### config.mk
export PLATFORM = ihp-sg13g2
export DESIGN_NAME = sc_stream_decoder_flat
export DESIGN_NICKNAME = d
export VERILOG_FILES = /design/src/rtl/sc_stream_decoder_if.sv /design/src/rtl/sc_stream_decoder.sv /design/src/flat_wrapper.sv
export SDC_FILE = /design/constraint.sdc
export NUM_CORES = 1
export LEC_CHECK = 0
export BUFFER_PORTS_ARGS = -buffer_cell sg13g2_buf_2
export CORE_MARGIN = 24
export CORE_UTILIZATION = 40
export CTS_CLUSTER_SIZE = 7
export DETAILED_ROUTE_END_ITERATION = 10
export MAX_ROUTING_LAYER = Metal4
export PLACE_DENSITY = 0.69
export REMOVE_ABC_BUFFERS = 1
export SLEW_MARGIN = 20
export SYNTH_ARGS = -nofsm -noshare
export SYNTH_HDL_FRONTEND = slang
export SYNTH_SLANG_ARGS = --single-unit
### constraint.sdc
create_clock -name clk -period 1.3 [get_ports clk]
set_clock_uncertainty 0.2 [all_clocks]
set_input_delay 0 -clock clk [delete_from_list [all_inputs] [get_ports clk]]
set_output_delay 0 -clock clk [all_outputs]
set_load 0.005 [all_outputs]
### src/rtl/sc_stream_decoder_if.sv
// ---------------------------------------------------------------------------
// sc_stream_decoder_if
// Bundles the stream, result and status signals of sc_stream_decoder.
//   master : stimulus side. Drives start, bit_valid, bit_in, ref_bit and
//            result_ready. Observes the result and status outputs.
//   slave  : decoder side. Receives the stream and drives busy,
//            result_valid, ones_count, bipolar_est, mismatch_count,
//            tamper_flag and overrun.
// CNT_W must match the CNT_W of the decoder attached to this interface.
// ---------------------------------------------------------------------------
interface sc_stream_decoder_if #(
  parameter int CNT_W = 8
);
  logic                    start;
  logic                    bit_valid;
  logic                    bit_in;
  logic                    ref_bit;
  logic                    result_ready;
  logic                    busy;
  logic                    result_valid;
  logic [CNT_W-1:0]        ones_count;
  logic signed [CNT_W:0]   bipolar_est;
  logic [CNT_W-1:0]        mismatch_count;
  logic                    tamper_flag;
  logic                    overrun;

  modport master (
    output start, bit_valid, bit_in, ref_bit, result_ready,
    input  busy, result_valid, ones_count, bipolar_est, mismatch_count,
           tamper_flag, overrun
  );

  modport slave (
    input  start, bit_valid, bit_in, ref_bit, result_ready,
    output busy, result_valid, ones_count, bipolar_est, mismatch_count,
           tamper_flag, overrun
  );
endinterface

### src/rtl/sc_stream_decoder.sv
// ---------------------------------------------------------------------------
// sc_stream_decoder
// Decodes one window of WINDOW stochastic-computing stream bits. It counts
// the ones in the observed stream and counts the bits that disagree with a
// golden reference stream. At the end of the window it presents the ones
// count, the bipolar estimate and a tamper flag. The result is held until a
// valid/ready handshake completes.
//   clk  : single clock, all state changes on posedge
//   rst  : synchronous, active-high reset
//   bus  : sc_stream_decoder_if.slave
//          start, bit_valid, bit_in, ref_bit, result_ready  (in)
//          busy, result_valid, ones_count, bipolar_est,
//          mismatch_count, tamper_flag, overrun              (out)
// ---------------------------------------------------------------------------
module sc_stream_decoder #(
  parameter int WINDOW        = 128,
  parameter int CNT_W         = $clog2(WINDOW + 1),
  parameter int TAMPER_THRESH = 4
) (
  input  logic                 clk,
  input  logic                 rst,
  sc_stream_decoder_if.slave   bus
);

  typedef enum logic [1:0] {
    IDLE  = 2'd0,
    ACCUM = 2'd1,
    HOLD  = 2'd2
  } state_t;

  localparam logic [CNT_W-1:0]    LAST_POS = CNT_W'(WINDOW - 1);
  localparam logic signed [CNT_W:0] WINDOW_S = (CNT_W + 1)'(WINDOW);

  state_t           state;
  state_t           state_next;
  logic [CNT_W-1:0] ones_acc;
  logic [CNT_W-1:0] mis_acc;
  logic [CNT_W-1:0] pos;
  logic             clear_cnt;
  logic             accum_en;
  logic             last_bit;
  logic [CNT_W-1:0] ones_final;
  logic [CNT_W-1:0] mis_final;

  // Running totals including the bit presented this cycle. These values are
  // latched into the result registers when the last bit of the window is
  // accepted.
  assign ones_final = ones_acc + CNT_W'(bus.bit_in);
  assign mis_final  = mis_acc + CNT_W'(bus.bit_in ^ bus.ref_bit);

  // NOTE: every signal written here gets a default value first. If a branch
  // left a signal unassigned, synthesis would infer a latch to hold it.
  always_comb begin
    state_next = state;
    clear_cnt  = 1'b0;
    accum_en   = 1'b0;
    last_bit   = 1'b0;
    unique case (state)
      IDLE: begin
        if (bus.start) begin
          state_next = ACCUM;
          clear_cnt  = 1'b1;
        end
      end
      ACCUM: begin
        // A restart takes priority. The bit offered in the same cycle
        // belongs to neither the old window nor the new one.
        if (bus.start) begin
          clear_cnt = 1'b1;
        end else if (bus.bit_valid) begin
          accum_en = 1'b1;
          if (pos == LAST_POS) begin
            last_bit   = 1'b1;
            state_next = HOLD;
          end
        end
      end
      HOLD: begin
        // A start request is honoured only together with the handshake.
        // On its own it is dropped, not queued.
        if (bus.result_ready) begin
          if (bus.start) begin
            state_next = ACCUM;
            clear_cnt  = 1'b1;
          end else begin
            state_next = IDLE;
          end
        end
      end
      default: state_next = IDLE;
    endcase
  end

  // NOTE: sequential state uses non-blocking assignments. All registers then
  // sample their inputs from before the edge, whatever the order in which
  // the blocks are evaluated.
  always_ff @(posedge clk) begin
    if (rst) state <= IDLE;
    else     state <= state_next;
  end

  always_ff @(posedge clk) begin
    if (rst || clear_cnt) begin
      ones_acc <= '0;
      mis_acc  <= '0;
      pos      <= '0;
    end else if (accum_en) begin
      ones_acc <= ones_final;
      mis_acc  <= mis_final;
      pos      <= last_bit ? '0 : pos + CNT_W'(1);
    end
  end

  // The result registers change only on entry to HOLD. Between windows they
  // keep the last result, which is why they are separate from the
  // accumulators.
  always_ff @(posedge clk) begin
    if (rst) begin
      bus.ones_count     <= '0;
      bus.mismatch_count <= '0;
      bus.bipolar_est    <= -WINDOW_S;
      bus.tamper_flag    <= 1'b0;
    end else if (last_bit) begin
      bus.ones_count     <= ones_final;
      bus.mismatch_count <= mis_final;
      // 2*ones needs at most CNT_W+1 bits, so the signed result
      // 2*ones - WINDOW lies in -WINDOW..+WINDOW without overflow.
      bus.bipolar_est    <= $signed({ones_final, 1'b0}) - WINDOW_S;
      bus.tamper_flag    <= (32'(mis_final) >= TAMPER_THRESH);
    end
  end

  always_ff @(posedge clk) begin
    if (rst)                                   bus.overrun <= 1'b0;
    else if (bus.bit_valid && state != ACCUM)  bus.overrun <= 1'b1;
  end

  assign bus.busy         = (state == ACCUM);
  assign bus.result_valid = (state == HOLD);

endmodule

### src/flat_wrapper.sv
// flat-port wrapper written by rule: the top's interface ports become plain ports
module sc_stream_decoder_flat 
#(
  parameter int WINDOW        = 128,
  parameter int CNT_W         = $clog2(WINDOW + 1),
  parameter int TAMPER_THRESH = 4
)
  (clk, rst, bus_start, bus_bit_valid, bus_bit_in, bus_ref_bit, bus_result_ready, bus_busy, bus_result_valid, bus_ones_count, bus_bipolar_est, bus_mismatch_count, bus_tamper_flag, bus_overrun);
  sc_stream_decoder_if #(.CNT_W(CNT_W)) bus_i ();
  input  logic clk;
  input  logic rst;
  input wire logic [$bits(bus_i.start)-1:0] bus_start;
  input wire logic [$bits(bus_i.bit_valid)-1:0] bus_bit_valid;
  input wire logic [$bits(bus_i.bit_in)-1:0] bus_bit_in;
  input wire logic [$bits(bus_i.ref_bit)-1:0] bus_ref_bit;
  input wire logic [$bits(bus_i.result_ready)-1:0] bus_result_ready;
  output wire logic [$bits(bus_i.busy)-1:0] bus_busy;
  output wire logic [$bits(bus_i.result_valid)-1:0] bus_result_valid;
  output wire logic [$bits(bus_i.ones_count)-1:0] bus_ones_count;
  output wire logic [$bits(bus_i.bipolar_est)-1:0] bus_bipolar_est;
  output wire logic [$bits(bus_i.mismatch_count)-1:0] bus_mismatch_count;
  output wire logic [$bits(bus_i.tamper_flag)-1:0] bus_tamper_flag;
  output wire logic [$bits(bus_i.overrun)-1:0] bus_overrun;
  assign bus_i.start = bus_start;
  assign bus_i.bit_valid = bus_bit_valid;
  assign bus_i.bit_in = bus_bit_in;
  assign bus_i.ref_bit = bus_ref_bit;
  assign bus_i.result_ready = bus_result_ready;
  assign bus_busy = bus_i.busy;
  assign bus_result_valid = bus_i.result_valid;
  assign bus_ones_count = bus_i.ones_count;
  assign bus_bipolar_est = bus_i.bipolar_est;
  assign bus_mismatch_count = bus_i.mismatch_count;
  assign bus_tamper_flag = bus_i.tamper_flag;
  assign bus_overrun = bus_i.overrun;
  sc_stream_decoder #(.WINDOW(WINDOW), .CNT_W(CNT_W), .TAMPER_THRESH(TAMPER_THRESH)) u_core (.clk(clk), .rst(rst), .bus(bus_i));
endmodule
==> key figures, run 1 <==
Synth
  • #FFs+latches synth: 46
  • Sequential share of the synthesized area: 51.9%
  • Post-Syn Instances: 260
  • Mux cell area share after synthesis: 0%
  • Xor/xnor cell area share of the yosys netlist: 12.7%
  • Mean Syn Cell Area: 16.7 um^2
  • Yosys warnings: 1
  • Post-synthesis cell area: 4340 um^2
  • Largest family of logic cells by synthesized area: simple AND/OR/NAND/NOR gates
  • Simple-gate share of the synthesized area: 24.9%
  • Compound-Gate Fraction of Synth Area: 5.19%
  • Count of different cell masters after synthesis: 29

STA
  • Actual slew at the worst max-slew pin: 0.222 ns
  • TNS Setup: 0 ns
  • Slew headroom: 91.1%
  • Hold slack: 0.0760 ns
  • # setup viols final: 0
  • Achievable Freq: 0.777 GHz
  • Endpoints failing hold: 0
  • RSZ-0062 raised after global routing: yes
  • Max-fanout violation count: 0
  • Final Cycle Share: 99.1%
  • Fin. max-slew vios: 0
  • Final WS setup: 0.0123 ns
  • Final min period: 1.29 ns

Detailed routing
  • Metal3 wire length: 3150 um
  • DR vias: 1997
  • Post-route DRC: 0
  • Vias per cell: 5.21
  • Metal2 Routed Length: 4340 um
  • Post-route ant nets: 0
  • Initial detailed-routing violation count: 133
  • Pre-antenna DRT Iters: 4
  • WL/cell: 20.1 um
  • Drt total wl: 7700 um
  • Metal4 wire length: 203 um

Setup path
  • CP Max Fanout: 7
  • Worst path max stage delay: 0.37 ns
  • CP arrival: 1.19 ns
  • CP Cell Sequence: dlygate4sd3_1, buf_2, nand2b_1, nor2_2, and4_2, buf_8, o21ai_1, a21oi_1
  • Critical setup path kind: in -> reg
  • CP Capture Type: register
  • Buf+Inv Stages, Crit Path: 3
  • Slowest cell on crit path: dlygate4sd3_1
  • Startpoint types: input pin
  • Critical Path RT: 1.20 ns
  • Top delay family on crit path: buffers and inverters

Floorplan
  • Top-level I/O count: 36
  • Core Area: 10200 um^2
  • Number of tapcells: 0
  • Die area: 23100 um^2
  • Die height: 152 um
  • Die W: 152 um
  • Starting density of the core: 42.6%
  • Row cnt: 26

Pwr
  • P_int: 2.20 mW
  • P_leak: 309 nW
  • Combinational share of power: 3.9%
  • Worst VDD drop: 4.21 mV
  • Reg power frac: 74.3%
  • Net switching share of the total power: 14.2%
  • PD cells: 459 nW/um^2
  • P_sw: 0.364 mW
  • Clock share of power: 21.8%

Clock network
  • CTS H-tree lvls: 3
  • CTS buffer count: 9
  • CTS tree: done
  • Sink Count: 46
  • Deepest clock path buffer count: 2
  • CTS Root Cell: buf_4
  • Worst skew pair latency: 0.23 ns
  • CTS clk-pin slew, worst paths: 0.04 ns

Layout
  • Fraction of layout cells with a size suffix above 1: 23.0%
  • Final net count: 390
  • Post-route insts no fill: 383
  • Syn-to-layout area delta: 28.8%
  • ANT cells: 0
  • Post-route cell area: 5590 um^2

Global route
  • All-layer global routing usage: 6.43%
  • Global-route wire length before repair: 12400 um
  • Initial antenna violation count: 0
  • GRT overflow: 0
  • Pin count of the biggest net entering global routing: 9
  • Vias in the first global route: 2044

Place
  • Placed cells: 354
  • Area after DPL: 5040 um^2
  • Gp weighted congestion: 0.613
  • Pre-CTS setup slack: -0.0617 ns
  • HPWL Detailed: 5790 um
  • Port bufs: 34

Run
  • Number of max-cap violations: 0

Run status
  • Outcome: completed

Worst hold path
  • Worst hold-check path type: in -> reg
[cell type report]
cell class	instances	area (um^2)
clock buffers	9	131
clock inverters	2	10.9
flip-flops and latches	46	2260
repair buffers	84	815
multi-input cells	189	2000
fillers	591	4600
tie cells	47	341
inverters	6	32.7
[flip-flops by register name, indices dropped and copies added (netlist names)]
register and flops:
u_core.ones_acc 8, u_core.bus.ones_count 8, u_core.mis_acc 8, u_core.bus.mismatch_count 8, u_core.state 2, u_core.pos 8, u_core.bus.bipolar_est 2, u_core.bus.tamper_flag 1
u_core.bus.overrun 1
[timing repair]
action / 4_1_cts / 5_1_grt
pin swaps: 5 / 23
gates resized for setup: 5 / 37
setup buffers: 3 / 6
hold buffers: 9 / 0
setup endpoints to repair: 14 / 34
endpoints found under the hold margin: 29 / 0
[path summary, 6_finish.rpt]
kind	start	to	slack, ns	cells past startpoint
worst min register to register	u_core.bus.tamper_flag	u_core.bus.tamper_flag	0.10	2
worst max register to register	u_core.pos[2]	u_core.bus.mismatch_count[2]	0.02	6
worst min-delay path	bus_bit_in	u_core.mis_acc[4]	0.08	6
worst max-delay path	bus_start	u_core.bus.mismatch_count[2]	0.01	8
[power groups by stage]
stage,registers [mW],clock network (mW),logic [mW]
after floorplan,1.93,0,0.0393
after global routing,1.90,0.642,0.112
after global placement,1.93,0,0.0736
after CTS,1.91,0.587,0.0925
final,1.91,0.559,0.101
after detailed placement,1.93,0,0.0734
[cells in the mapped netlist, drive strengths merged]
master	instances	share of area, %
nor2	55	9.3
dfrbpq	46	52
xnor2	25	8.4
nand2	19	3.2
buf	17	4.1
nor3	15	3.3
a21oi	14	2.9
nand3	14	2.9
xor2	13	4.3
o21ai	8	1.7
nand4	7	1.8
inv	6	0.75
nand2b	4	0.96
and4	3	1.0
nor4	3	0.75
a21o	2	0.59
nor2b	2	0.42
and2	1	0.21
and3	1	0.29
nand3b	1	0.29
or2	1	0.21
or4	1	0.33
tiehi	1	0.17
tielo	1	0.17
[cell families after synthesis]
family / after synthesis
compound gates: 24
other cells: 2
flops: 46
buf+inv: 23
simple gates: 127
xor+xnor: 38
[worst min-delay path: stages]
cell	delay, ns
buf_2	0.08
xor2_1	0.15
nand4_1	0.09
nor2_1	0.05
xnor2_1	0.07
nor2_1	0.03
[through the flow]
stage	util, %	power [mW]
after global placement	49.4	2.01
after detailed placement	49.4	2.01
final	54.8	2.57
after global routing	54.8	2.66
after CTS	52.8	2.59
after floorplan	-	1.97
[per-layer routing]
layer	vias up	global-route usage, %	share of wire [%]
Metal3	42	6.80	41
Metal2	862	12.4	56
Metal4	0	0	2.6
Metal1	1093	-	-
Metal5	-	-	0
[cells in the final DEF (no fill, tap or decap), types with 9 or more instances in the layout]
cell / instances
buf_4: 12
nand2_1: 14
a21oi_1: 12
nor2_2: 15
tiehi: 46
buf_2: 38
nor2_1: 40
xnor2_1: 25
dlygate4sd3_1: 9
xor2_1: 13
nand3_1: 14
buf_1: 32
dfrbpq_1: 45
(Power assumes the default switching activity.)
==> run 2: changes to the inputs <==
--- a/config.mk
+++ b/config.mk
@@ -8,11 +8,13 @@
 export BUFFER_PORTS_ARGS = -buffer_cell sg13g2_buf_2
 export CORE_MARGIN = 24
 export CORE_UTILIZATION = 40
+export CTS_BUF_LIST = sg13g2_buf_16
 export CTS_CLUSTER_SIZE = 7
 export DETAILED_ROUTE_END_ITERATION = 10
 export MAX_ROUTING_LAYER = Metal4
 export PLACE_DENSITY = 0.69
 export REMOVE_ABC_BUFFERS = 1
+export SETUP_SLACK_MARGIN = 0.15
 export SLEW_MARGIN = 20
 export SYNTH_ARGS = -nofsm -noshare
 export SYNTH_HDL_FRONTEND = slang
==> key figures, run 2 (synthesized netlist as in run 1, its figures left out) <==
Run status
  • Outcome: complete, but fails checks
  • Failing checks: setup timing

Pwr
  • Clock share of power: 41.4% (+20 points)
  • Net switching share of the total power: 14.5% (+0.31 points)
  • Reg power frac: 55.1% (-19 points)
  • P_int: 2.98 mW (+35%)
  • PD cells: 566 nW/um^2 (+23%)
  • Worst VDD drop: 14.1 mV (+230%)
  • P_leak: 292 nW (-5.6%)
  • Combinational share of power: 3.5% (-0.4 points)
  • P_sw: 0.505 mW (+39%)

Setup path
  • Most used cell along the critical path: nor2_2
  • CP arrival: 1.17 ns (-0.02 ns)
  • CP Capture Type: register
  • Slowest cell on crit path: dfrbpq_2
  • Buf+Inv Stages, Crit Path: 2 (-1)
  • Worst path max stage delay: 0.18 ns (-0.19 ns)
  • Startpoint types: register
  • CP Max Fanout: 8 (+1)
  • Critical Path RT: 1.13 ns (-0.07 ns)
  • R2r setup slk: -0.04 ns (-0.06 ns)
  • CP Cell Sequence: nand2b_2, nor2_2, buf_2, nand4_1, buf_4, nor2_2, o21ai_1
  • Critical setup path kind: reg -> reg
  • Top delay family on crit path: simple AND/OR/NAND/NOR gates

Clock network
  • CTS Root Cell: buf_16
  • Sink Count: 46 (unchanged)
  • CTS tree: done
  • Deepest clock path buffer count: 2 (unchanged)
  • Worst skew pair latency: 0.16 ns (-0.07 ns)
  • CTS H-tree lvls: 3 (unchanged)
  • CTS clk-pin slew, worst paths: 0.02 ns (-0.02 ns)
  • CTS buffer count: 9 (unchanged)

Detailed routing
  • DR vias: 2079 (+4.1%)
  • Post-route DRC: 0 (unchanged)
  • Pre-antenna DRT Iters: 4 (unchanged)
  • Vias per cell: 5.24 (+0.43%)
  • WL/cell: 21.5 um (+7.2%)
  • Drt total wl: 8550 um (+11%)
  • Post-route ant nets: 0 (unchanged)
  • Initial detailed-routing violation count: 130 (-2.3%)

STA
  • RSZ-0062 raised after global routing: yes
  • Final Cycle Share: 103% (+3.8 points)
  • Achievable Freq: 0.748 GHz (-3.7%)
  • Fin. max-slew vios: 0 (unchanged)
  • Final WS setup: -0.0373 ns (-0.0496 ns)
  • Final min period: 1.34 ns (+0.0496 ns)
  • Hold slack: 0.0256 ns (-0.0504 ns)
  • Endpoints failing hold: 0 (unchanged)
  • Actual slew at the worst max-slew pin: 0.245 ns (+0.0231 ns)
  • TNS Setup: -0.198 ns (-0.198 ns)
  • Max-fanout violation count: 0 (unchanged)
  • Slew headroom: 90.2% (-0.92 points)
  • # setup viols final: 9 (+9)

Layout
  • Multi-input gate area: 2110 um^2 (+5.2%)
  • ANT cells: 0 (unchanged)
  • Post-route insts no fill: 397 (+3.7%)
  • FILL cells: 534 (-9.6%)
  • Fraction of layout cells with a size suffix above 1: 31.7% (+8.8 points)
  • Final net count: 404 (+3.6%)
  • Post-route cell area: 6150 um^2 (+10%)
  • Commonest non-fill, non-tap cell in the layout: buf_2
  • Sequential cell area: 2260 um^2 (+0.24%)
  • Most frequent cells in the layout: buf_2, tiehi, dfrbpq_1
  • Syn-to-layout area delta: 41.8%

Global route
  • Global-route wire length before repair: 13000 um (+4.6%)
  • Vias in the first global route: 2126 (+4.0%)
  • Pin count of the biggest net entering global routing: 9 (unchanged)
  • Initial antenna violation count: 0 (unchanged)
  • All-layer global routing usage: 6.79% (+0.36 points)
  • GRT overflow: 0 (unchanged)

Floorplan
  • Row cnt: 26 (unchanged)
  • Die area: 23100 um^2 (unchanged)
  • Top-level I/O count: 36 (unchanged)
  • Die height: 152 um (unchanged)
  • Number of tapcells: 0 (unchanged)
  • Die W: 152 um (unchanged)
  • Starting density of the core: 42.6% (unchanged)
  • Core Area: 10200 um^2 (unchanged)

Place
  • HPWL Detailed: 5790 um (unchanged)
  • Area after DPL: 5040 um^2 (unchanged)
  • Gp weighted congestion: 0.613 (unchanged)
  • Port bufs: 34 (unchanged)
  • Pre-CTS setup slack: -0.0617 ns (unchanged)
  • Placed cells: 354 (unchanged)

Worst hold path
  • Worst hold-check path type: in -> reg

Run
  • Number of max-cap violations: 0 (unchanged)
-- run 2: changes by cell type in the layout (fill, tap and decap cells not counted), moves of 3 or more --
| cell | change |
|---|---|
| buf_4 | -10 |
| buf_8 | +4 |
| buf_16 | +9 |
| dfrbpq_1 | -3 |
| buf_2 | +9 |
| a21oi_1 | -6 |
| a21oi_2 | +6 |
| nor2_2 | +9 |
| dfrbpq_2 | +3 |
| nor2_1 | -9 |
-- run 2: repair_timing --
item	4_1_cts	5_1_grt
setup endpoints to repair	39	45
setup buffers	9	14
pin swaps	21	38
gates resized for setup	41	44
hold endpoints to repair	7	0
hold buffers	9	0
-- run 2: layout make-up --
cell class / instances / share of cell area, %
clock buffer: 9 / 6.64
clock inverter: 2 / 0.177
inverter: 6 / 0.560
multi-input combinational: 189 / 34.2
sequential: 46 / 36.7
tie: 47 / 5.54
timing repair buffer: 98 / 16.1
-- run 2: per-layer routing --
layer | GRT usage [%] | part of all wire [%] | wire length [um]
Metal4 | 0 | 4.9 | 422
Metal3 | 7.06 | 39 | 3310
Metal5 | - | 0 | 0
Metal2 | 13.2 | 56 | 4820
-- run 2: worst paths after layout --
check | start | endpoint | cells past startpoint
worst min register to register | u_core.bus.overrun | u_core.bus.overrun | 2
worst max-delay path | u_core.state[1] | u_core.bus.bipolar_est[8] | 7
worst min-delay path | rst | u_core.pos[5] | 5
worst max register to register | u_core.state[1] | u_core.bus.bipolar_est[8] | 7
-- run 2: worst min-delay path, stage by stage --
cell	delay (ns)
buf_2	0.07
inv_1	0.05
nand2_1	0.09
buf_8	0.11
nor2_1	0.03
-- run 2: through the flow --
stage	total power, mW	utilization (%)
6_report	3.48	60.4
5_1_grt	3.57	60.4
4_1_cts	3.48	57.5
3_5_place_dp	2.01	49.4
3_3_place_gp	2.01	49.4
2_1_floorplan	1.97	-
-- run 2: power by group through the flow --
stage	Combinational (mW)	Clock (mW)	Sequential (mW)
final	0.122	1.44	1.92
after global routing	0.135	1.52	1.92
after CTS	0.0976	1.47	1.92
after detailed placement	0.0734	0	1.93
after global placement	0.0736	0	1.93
after floorplan	0.0393	0	1.93
